`src/rtl/fwd_pkg.sv`:
```
// Shared types and mux-select encodings for the forwarding/hazard unit.
// RF_ADDR_WIDTH may be overridden on the command line; it defaults to 5 (RV32I).
`ifndef RF_ADDR_WIDTH
`define RF_ADDR_WIDTH 5
`endif

package fwd_pkg;
    localparam int FWD_STAGES = 2;
    localparam int FSEL_W     = $clog2(FWD_STAGES + 2);

    typedef logic [FSEL_W-1:0] fsel_t;

    localparam fsel_t FSEL_RF   = fsel_t'(0);
    localparam fsel_t FSEL_STG0 = fsel_t'(1);
    localparam fsel_t FSEL_CPL  = fsel_t'(FWD_STAGES + 1);

    function automatic fsel_t fsel_stage(input int k);
        return fsel_t'(int'(FSEL_STG0) + k);
    endfunction
endpackage

```
`src/rtl/fwd_scoreboard.sv`:
```
// Pending-write scoreboard for long-latency producers plus completion-match flags.
// A set and a clear of the same register in one cycle resolves to set.
module fwd_scoreboard
    import fwd_pkg::*;
#(
    parameter int NUM_SRC   = 2,
    parameter int RF_ADDR_W = `RF_ADDR_WIDTH
) (
    input  logic                                clk,
    input  logic                                rst_n,
    input  logic                                set_en,
    input  logic [RF_ADDR_W-1:0]                issue_rd,
    input  logic                                cpl_valid,
    input  logic [RF_ADDR_W-1:0]                cpl_rd,
    input  logic [NUM_SRC-1:0][RF_ADDR_W-1:0]   src_rs,
    output logic [(1<<RF_ADDR_W)-1:0]           pending,
    output logic [NUM_SRC-1:0]                  src_cpl_hit,
    output logic                                issue_cpl_hit
);
    localparam int DEPTH = 1 << RF_ADDR_W;

    logic [DEPTH-1:0] pending_q, pending_d;

    always_comb begin
        pending_d = pending_q;
        if (cpl_valid && cpl_rd != '0) pending_d[cpl_rd] = 1'b0;
        if (set_en)                    pending_d[issue_rd] = 1'b1;
    end

    always_ff @(posedge clk) begin
        if (!rst_n) pending_q <= '0;
        else        pending_q <= pending_d;
    end

    always_comb begin
        for (int i = 0; i < NUM_SRC; i++)
            src_cpl_hit[i] = cpl_valid && (cpl_rd == src_rs[i]);
    end

    assign issue_cpl_hit = cpl_valid && (cpl_rd == issue_rd);
    assign pending       = pending_q;
endmodule

```
`src/rtl/fwd_hazard_unit.sv`:
```
// Operand-forwarding select and stall generation beside ID/EX.
// Define FWD_STALL_CNT_EN to add saturating stallCycles/stallEvents counters.
module fwd_hazard_unit
    import fwd_pkg::*;
#(
    parameter int NUM_SRC   = 2,
    parameter int NUM_FWD   = FWD_STAGES,
    parameter int RF_ADDR_W = `RF_ADDR_WIDTH
) (
    input  logic                          clk,
    input  logic                          rst_n,
    input  logic [NUM_SRC*RF_ADDR_W-1:0]  idRs,
    input  logic [NUM_SRC-1:0]            idRsUsed,
    input  logic                          issueValid,
    input  logic                          issueRegWrite,
    input  logic                          issueLong,
    input  logic [RF_ADDR_W-1:0]          issueRd,
    input  logic                          flush,
    input  logic [NUM_FWD*RF_ADDR_W-1:0]  stageRd,
    input  logic [NUM_FWD-1:0]            stageRegWrite,
    input  logic [NUM_FWD-1:0]            stageReady,
    input  logic                          cplValid,
    input  logic [RF_ADDR_W-1:0]          cplRd,
    output logic [NUM_SRC*FSEL_W-1:0]     fwdSel,
`ifdef FWD_STALL_CNT_EN
    output logic [31:0]                   stallCycles,
    output logic [31:0]                   stallEvents,
`endif
    output logic                          stall
);
    logic [NUM_SRC-1:0][RF_ADDR_W-1:0] src_rs;
    logic [NUM_FWD-1:0][RF_ADDR_W-1:0] stage_rd;
    logic [(1<<RF_ADDR_W)-1:0]         pending;
    logic [NUM_SRC-1:0]                src_cpl_hit;
    logic                              issue_cpl_hit;
    logic [NUM_SRC-1:0][FSEL_W-1:0]    src_sel;
    logic [NUM_SRC-1:0]                src_stall;
    logic                              waw;
    logic                              set_en;

    assign src_rs   = idRs;
    assign stage_rd = stageRd;

    fwd_scoreboard #(.NUM_SRC(NUM_SRC), .RF_ADDR_W(RF_ADDR_W)) u_sb (
        .clk           (clk),
        .rst_n         (rst_n),
        .set_en        (set_en),
        .issue_rd      (issueRd),
        .cpl_valid     (cplValid),
        .cpl_rd        (cplRd),
        .src_rs        (src_rs),
        .pending       (pending),
        .src_cpl_hit   (src_cpl_hit),
        .issue_cpl_hit (issue_cpl_hit)
    );

    for (genvar i = 0; i < NUM_SRC; i++) begin : g_src
        fsel_t sel_i;
        logic  stall_i;
        logic  found;

        // Youngest matching stage decides; a not-ready match blocks older sources.
        always_comb begin
            sel_i   = FSEL_RF;
            stall_i = 1'b0;
            found   = 1'b0;
            if (idRsUsed[i] && src_rs[i] != '0) begin
                for (int k = 0; k < NUM_FWD; k++) begin
                    if (!found && stageRegWrite[k] && stage_rd[k] == src_rs[i]) begin
                        found = 1'b1;
                        if (stageReady[k]) sel_i   = fsel_stage(k);
                        else               stall_i = 1'b1;
                    end
                end
                if (!found) begin
                    if (src_cpl_hit[i])          sel_i   = FSEL_CPL;
                    else if (pending[src_rs[i]]) stall_i = 1'b1;
                end
            end
        end

        assign src_sel[i]   = sel_i;
        assign src_stall[i] = stall_i;
    end

    assign waw = issueValid && issueRegWrite && issueRd != '0 &&
                 pending[issueRd] && !issue_cpl_hit;

    assign stall  = rst_n && ((|src_stall) || waw);
    assign fwdSel = rst_n ? src_sel : {NUM_SRC{FSEL_RF}};
    assign set_en = issueValid && issueRegWrite && issueLong && issueRd != '0 &&
                    !stall && !flush;

`ifdef FWD_STALL_CNT_EN
    logic [31:0] cycles_q, cycles_d, events_q, events_d;
    logic        stall_prev_q, stall_prev_d;

    always_comb begin
        cycles_d     = cycles_q;
        events_d     = events_q;
        stall_prev_d = stall;
        if (stall && cycles_q != 32'hFFFF_FFFF)                  cycles_d = cycles_q + 32'd1;
        if (stall && !stall_prev_q && events_q != 32'hFFFF_FFFF) events_d = events_q + 32'd1;
    end

    always_ff @(posedge clk) begin
        if (!rst_n) begin
            cycles_q     <= '0;
            events_q     <= '0;
            stall_prev_q <= 1'b0;
        end else begin
            cycles_q     <= cycles_d;
            events_q     <= events_d;
            stall_prev_q <= stall_prev_d;
        end
    end

    assign stallCycles = cycles_q;
    assign stallEvents = events_q;
`endif
endmodule

```
`config.mk`:
```
export PLATFORM = asap7
export DESIGN_NAME = fwd_hazard_unit
export DESIGN_NICKNAME = d
export VERILOG_FILES = /design/src/rtl/fwd_pkg.sv /design/src/rtl/fwd_scoreboard.sv /design/src/rtl/fwd_hazard_unit.sv
export SDC_FILE = /design/constraint.sdc
export NUM_CORES = 1
export LEC_CHECK = 0
export ABC_CLOCK_PERIOD_IN_PS = 1020
export BUFFER_PORTS_ARGS = -buffer_cell BUFx4_ASAP7_75t_R
export CAP_MARGIN = 20
export CORE_UTILIZATION = 40
export CORNER = WC
export CTS_BUF_LIST = BUFx2_ASAP7_75t_R
export CTS_CLUSTER_SIZE = 8
export DETAILED_ROUTE_END_ITERATION = 12
export PLACE_DENSITY_LB_ADDON = 0.08
export SYNTH_ARGS = -nofsm -noshare
export SYNTH_HDL_FRONTEND = slang
export SYNTH_HIERARCHICAL = 1
export SYNTH_MINIMUM_KEEP_SIZE = 0
export SYNTH_SLANG_ARGS = --single-unit
```
`constraint.sdc`:
```
# times in ps, capacitances in fF
create_clock -name clk -period 1020 [get_ports clk]
set_clock_uncertainty 5 [all_clocks]
set_input_delay 306 -clock clk [delete_from_list [all_inputs] [get_ports clk]]
set_output_delay 306 -clock clk [all_outputs]
set_load 0.5 [all_outputs]
```
==> flow_metrics.py, run 1 <==
metrics = {
    "timing": {
        "rsz0062_at_grt": "false",
        "max_slew_margin_pct": 46.0,
        "setup_viol": 0,
        "clock.fmax_mhz": 990,
        "drv_slew": 0,
        "hold_viol_final": 0,
        "fin_crit_ps": 1010,
        "setup_slack_ps": 10.0,
        "min_period_over_period_pct": 99.0,
        "tightest_slew_ps": 173,
    },
    "floorplan": {
        "die_x_um": 13.2,
        "design.core.area_um2": 124,
        "rows": 41,
        "die_area_um2": 175,
        "start_util_pct": 40.8,
        "pin_count": 48,
        "die_h_um": 13.2,
    },
    "cts": {
        "cts_buffers": 5,
        "cts_hold_buf": 0,
        "clk_path_buf_depth": 2,
        "cts_max_level": 2,
        "path_clk_slew_ps": 51,
        "tritoncts": "built",
        "numClockSinks": 32,
        "cts_root_buf": "BUFx2",
        "insertion_delay_ps": 80,
    },
    "synth": {
        "synthSimpleGateAreaFrac_pct": 29.3,
        "yosysWarnings": 33,
        "synthCells": 474,
        "yosys.area.top_type": "DFFHQNx1",
        "yosysSeqAreaShare_pct": 18.5,
        "netlist_area_um2": 50.5,
        "yosys.area_share.adder_pct": 0,
        "synth_compound_area_share_pct": 26.9,
        "synth_xor_area_share_pct": 8.26,
        "synth_nets": 517,
        "synth_seq_cells": 32,
        "synth_top_area_share_pct": 18.5,
        "synth_cell_types": 39,
        "synth_comb_area_leader": "simple AND/OR/NAND/NOR gates",
        "syn_area_per_cell_um2": 0.106,
        "netlist_top_cells_area": "DFFHQNx1 18%, OA211x2 13%, NAND2x1 11%",
    },
    "setup_path": {
        "worstPathRequired_ps": 709,
        "arrival_ps": 699,
        "r2r_start": "u_sb/pending[2]$_SDFF_PN0_",
        "r2r_end": "u_sb/pending[15]$_SDFF_PN0_",
        "cp_max_fo": 25,
        "start_kind": "primary input",
        "reg2reg_depth": 12,
        "critPathCaptureType": "output pin",
        "crit_type": "in -> out",
        "reg2reg_slack_ps": 375,
    },
    "placed_design": {
        "post_dp_cell_area_um2": 56.9,
        "numPortBuffers": 47,
        "globalplace.congestion": 0.594,
        "dp.final_hpwl_um": 1160,
        "dp_slack_ps": -36.8,
    },
    "hold_path": {
        "hold_class": "reg -> reg",
        "hold_depth": 2,
        "hold_path.startpoint": "u_sb/pending[24]$_SDFF_PN0_",
        "whs_endpoint": "u_sb/pending[24]$_SDFF_PN0_",
    },
    "pwr": {
        "p_sw_uw": 22.5,
        "max-vdd-ir-drop_uv": 521,
        "switching_share_pct": 31.5,
        "cellPowerDensity_mw_per_mm2": 1230,
        "leakage_nw": 661,
        "p_comb_share_pct": 37.9,
        "power_frac_seq_pct": 40.9,
        "intPower_uw": 48.2,
        "p_clk_share_pct": 21.2,
    },
    "grt": {
        "grt-ovfl-total": 0,
        "grt_max_degree": 38,
        "grt_use_total_pct": 9.64,
        "grt_pass1_vias": 4108,
        "grt_pass1_wl_um": 2130,
    },
    "final_layout": {
        "drive_gt1_share_pct": 41.3,
        "final_common_cell": "INVx1",
        "final_cell_mix": "82 x INVx1, 62 x NAND2x1, 55 x OA211x2",
        "antennaDiodeCount": 0,
        "largest_register_ffs": 32,
        "area_growth_pct": 15.1,
        "n_fill_cell": 715,
        "post-route-cell-area_um2": 58.1,
        "num-nets-final": 568,
    },
    "detailed_routing": {
        "wl_per_cell_um": 2.32,
        "drcViolationCount": 0,
        "postRouteAntennaNets": 0,
        "routed_via_density": 7.52,
        "num_vias": 4571,
        "dr.pass1.iters": 3,
        "drt_wl_total_um": 1410,
        "drt_iter0_drc": 59,
    },
    "job": {
        "cap_violations": 0,
    },
    "outcome": {
        "status": "finished, final reports clean",
    },
}
-- logic make-up (layout without fill, tap and decap cells) --
logic type	count (synthesis)	count (layout)
AOI/OAI and AO/OA	118	118
xor gates and xnor gates	26	26
DFF	32	32
buffers and inverters	138	190
and+or+nand+nor	160	160
-- final cells by class --
cell class                 instances  area [µm²]  area share, %
clock buffer                       5       0.365          0.627
clock inverter                     3       0.190          0.326
inverter                          89        4.05           6.98
multi-input combinational        304        32.5           56.0
sequential                        32        9.33           16.1
tap                               82        2.39           4.12
timing repair buffer              93        9.24           15.9
-- synth_stat cells --
cell type / number
INVx1: 84
BUFx4f: 2
OR2x4: 1
XOR2x2: 11
INVx2: 2
INVx4: 1
AO221x2: 2
OR2x2: 3
AOI21x1: 2
AO21x1: 19
AO32x1: 23
XNOR2x2: 15
AOI221x1: 2
AND4x1: 10
DFFHQNx1: 32
BUFx2: 21
AND3x2: 2
AND4x2: 1
AND2x2: 10
NOR2x1: 8
AOI22x1: 1
BUFx6f: 3
AND3x1: 23
OA211x2: 55
OA21x2: 6
NAND2x1: 62
OR5x1: 5
NAND3x1: 1
AO222x2: 1
INVx3: 2
BUFx12f: 2
OR4x1: 14
OR3x1: 16
BUFx5: 1
OA222x2: 1
AO22x1: 3
AND5x1: 4
BUFx3: 20
OAI21x1: 3
-- worst max-delay path by stage --
stage / from / endpoint / slack [ps] / cells after the start
floorplan: cplRd[3] / stall / 33 / 9
global placement: idRs[5] / stall / -34 / 10
detailed placement: idRs[5] / stall / -37 / 10
CTS: idRs[0] / stall / 4 / 9
global route: idRs[1] / stall / 0.3 / 10
finish: idRs[5] / stall / 10 / 9
-- repair_timing --
item                                    4_1_cts  5_1_grt
setup buffers                                 1        0
cloned                                        0        1
endpoints found under the setup margin        1        2
hold endpoints to repair                      0        0
pin swaps                                     5        2
gates resized for setup                       7       13
-- metal layers --
| layer | track usage [%] | routed length, µm |
|---|---|---|
| M4 | 1.39 | 87 |
| M2 | 22.7 | 585 |
| M3 | 20.0 | 690 |
| M7 | 0 | 0 |
| M6 | 0 | 0 |
| M5 | 2.63 | 45 |
-- power by group through the flow --
stage               Clock (mW)  Sequential (mW)  Combinational [mW]
floorplan                    0           0.0305              0.0178
global placement             0           0.0305              0.0262
detailed placement           0           0.0305              0.0262
CTS                     0.0154           0.0292              0.0264
global route            0.0162           0.0292              0.0281
finish                  0.0151           0.0292              0.0270
-- critical path, stage by stage --
cell and delay (ps):
BUFx10 35, NAND2x1 18, OA211x2 55, OR4x1 60, OA211x2 57, OR4x1 56
OA211x2 58, NAND2x1 21, BUFx4f 27
-- metrics by stage --
stage | utilization [%] | hold slack, ps | TNS (ps) | total power, mW | instances
2_1_floorplan | - | 96.9 | 0 | 0.0482 | 474
3_3_place_gp | 46.0 | 95.4 | -34.2 | 0.0567 | 598
3_5_place_dp | 46.0 | 95.4 | -36.8 | 0.0567 | 598
4_1_cts | 46.6 | 95.6 | 0 | 0.0710 | 607
5_1_grt | 47.0 | 98.5 | 0 | 0.0734 | 608
6_report | 47.0 | 95.9 | 0 | 0.0713 | 608
Note: power is estimated with default switching activity, not from simulation.
==> run 2, diff against run 1 <==
SYNTH_HIERARCHICAL = not set   (was 1)
SYNTH_MINIMUM_KEEP_SIZE = not set   (was 0)
==> flow_metrics.py, run 2 <==
metrics = {
    "outcome": {
        "status": "finished, final reports clean",
    },
    "setup_path": {
        "crit_type": "in -> out",
        "critPathCaptureType": "output pin",
        "arrival_ps": 697,
        "worst_path_max_delay_cell": "OR3x2",
        "worstPathRequired_ps": 709,
        "cp_cell_sequence": "BUFx4 -> XOR2x2 -> OR4x1 -> OR3x2 -> AND3x1 -> OA211x2 -> OAI21x1 -> AND2x4 -> INVx2 -> BUFx4",
        "critPathTopFamily": "simple AND/OR/NAND/NOR gates",
        "crit_buf_inv": 3,
        "cp_common_cell": "BUFx4",
        "max_stage_delay_ps": 60,
        "cp_max_fo": 2,
        "start_kind": "primary input",
    },
    "cts": {
        "cts_buffers": 5,
        "cts_hold_buf": 0,
        "clk_path_buf_depth": 2,
        "numClockSinks": 31,
        "cts_max_level": 2,
        "insertion_delay_ps": 81,
        "path_clk_slew_ps": 49,
        "cts_root_buf": "BUFx2",
        "tritoncts": "built",
    },
    "timing": {
        "fin_crit_ps": 1008,
        "max_slew_margin_pct": 41.4,
        "setup_viol": 0,
        "tns_ps": 0,
        "tightest_slew_ps": 187,
        "min_period_over_period_pct": 98.8,
        "clock.fmax_mhz": 992,
        "drv_slew": 0,
        "rsz0062_at_grt": "false",
        "hold_viol_final": 0,
    },
    "pwr": {
        "max-vdd-ir-drop_uv": 544,
        "p_sw_uw": 24.7,
        "intPower_uw": 48.6,
        "cellPowerDensity_mw_per_mm2": 1250,
        "power_frac_seq_pct": 38.2,
        "p_comb_share_pct": 41.0,
        "power_uw": 74.1,
        "switching_share_pct": 33.4,
        "p_clk_share_pct": 20.8,
        "leakage_nw": 737,
    },
    "synth": {
        "synth_nets": 499,
        "synthArstFlopShare_pct": 0,
        "synth_cell_types": 36,
        "yosys-top-cells-count": "57 x OA211x2, 56 x INVx1, 49 x NAND2x1, 35 x AO21x1, 32 x AND3x1",
        "syn_area_per_cell_um2": 0.110,
        "netlist_top_cells_area": "DFFHQNx1 18%, OA211x2 13%, NAND2x1 8.6%",
        "synthCells": 456,
        "yosysSeqAreaShare_pct": 18.1,
        "yosysWarnings": 1,
        "synth_seq_cells": 31,
        "netlist_area_um2": 50.0,
        "post-synth-top-count-cell": "OA211x2",
        "ys.flop_type": "DFFHQNx1",
        "synth_top_area_share_pct": 18.1,
        "yosys.area.top_type": "DFFHQNx1",
    },
    "final_layout": {
        "drive_gt1_share_pct": 46.6,
        "final_common_cell": "OA211x2",
        "area_growth_pct": 19.0,
        "largest_register_ffs": 31,
        "final_cell_mix": "57 x OA211x2, 50 x INVx1, 49 x NAND2x1",
        "num-nets-final": 566,
        "antennaDiodeCount": 0,
    },
    "detailed_routing": {
        "num_vias": 4589,
        "drcViolationCount": 0,
        "drt_iter0_drc": 154,
        "wl_per_cell_um": 2.51,
        "dr.pass1.iters": 5,
        "drt_wl_total_um": 1520,
        "routed_via_density": 7.57,
        "postRouteAntennaNets": 0,
    },
    "grt": {
        "grt-ovfl-total": 0,
        "grt_max_degree": 40,
        "grt_pass1_vias": 4087,
        "grt_use_total_pct": 10.4,
        "grt_pass1_wl_um": 2250,
    },
    "floorplan": {
        "die_h_um": 13.2,
        "die_area_um2": 174,
        "die_x_um": 13.2,
        "rows": 41,
        "pin_count": 48,
        "start_util_pct": 40.6,
        "design.core.area_um2": 123,
    },
    "job": {
        "cap_violations": 0,
    },
    "placed_design": {
        "numPortBuffers": 47,
        "globalplace.congestion": 0.573,
        "dp.final_hpwl_um": 1180,
    },
    "hold_path": {
        "hold_class": "reg -> reg",
    },
}
## run 2: cell families after synthesis
| family | count (synthesis) | synth area share [%] |
|---|---|---|
| AOI/OAI and AO/OA | 134 | 29.9 |
| xor gates and xnor gates | 27 | 8.70 |
| buffers and inverters | 101 | 12.8 |
| DFF | 31 | 18.1 |
| and+or+nand+nor | 163 | 30.6 |
## run 2: power by group through the flow
stage                     registers, mW  logic (mW)  clock network, mW
after CTS                        0.0283      0.0293             0.0156
after global placement           0.0296      0.0291                  0
final                            0.0283      0.0304             0.0154
after detailed placement         0.0296      0.0291                  0
after floorplan                  0.0296      0.0203                  0
after global routing             0.0283      0.0315             0.0166
## run 2: final timing paths
check	start	to	slack (ps)	cells after the start
setup / recovery	stageRd[0]	stall	12	10
hold / removal	u_sb.pending[1]$_SDFF_PN0_	u_sb.pending[1]$_SDFF_PN0_	110	2
setup reg to reg	u_sb.pending[15]$_SDFF_PN0_	u_sb.pending[5]$_SDFF_PN0_	405	10
hold reg to reg	u_sb.pending[1]$_SDFF_PN0_	u_sb.pending[1]$_SDFF_PN0_	110	2
## run 2: area by class of cell
type	instances	area [µm²]
Inverter	56	2.55
Sequential cell	31	9.04
Tap cell	82	2.39
Clock inverter	3	0.190
Timing Repair Buffer	105	10.3
Clock buffer	5	0.365
Fill cell	713	63.7
Multi-Input combinational cell	324	34.6
## run 2: tightest hold or removal path: cells and delay by family (launching register included)
family                 cells  cell delay [ps]
buffers and inverters      1               25
DFF                        1               78
AOI/OAI and AO/OA          1               39
## run 2: metrics by stage
stage | instance area, µm² | instances | hold WS (ps) | utilization [%] | setup WS (ps)
after floorplan | 50.0 | 456 | 120 | - | 28.1
after global placement | 57.7 | 591 | 108 | 46.8 | -27.1
after detailed placement | 57.7 | 591 | 108 | 46.8 | -27.1
after CTS | 58.2 | 598 | 108 | 47.3 | 1.56
after global routing | 59.4 | 606 | 113 | 48.3 | 0.324
final | 59.4 | 606 | 110 | 48.3 | 11.9
## run 2: what timing repair did
item                       CTS  global route
gates cloned                 0             1
setup endpoints to repair    1             1
pin swaps                    6            10
resized for setup            8            16
setup buffers                0             7
## run 2: layer usage
metal | track usage (%) | part of all wire [%] | wire (µm)
M2 | 22.9 | 38 | 580
M3 | 22.9 | 52 | 789
M4 | 2.02 | 8.3 | 126
M5 | 2.00 | 1.5 | 23
M6 | 0 | 0 | 0
M7 | 0 | 0 | 0
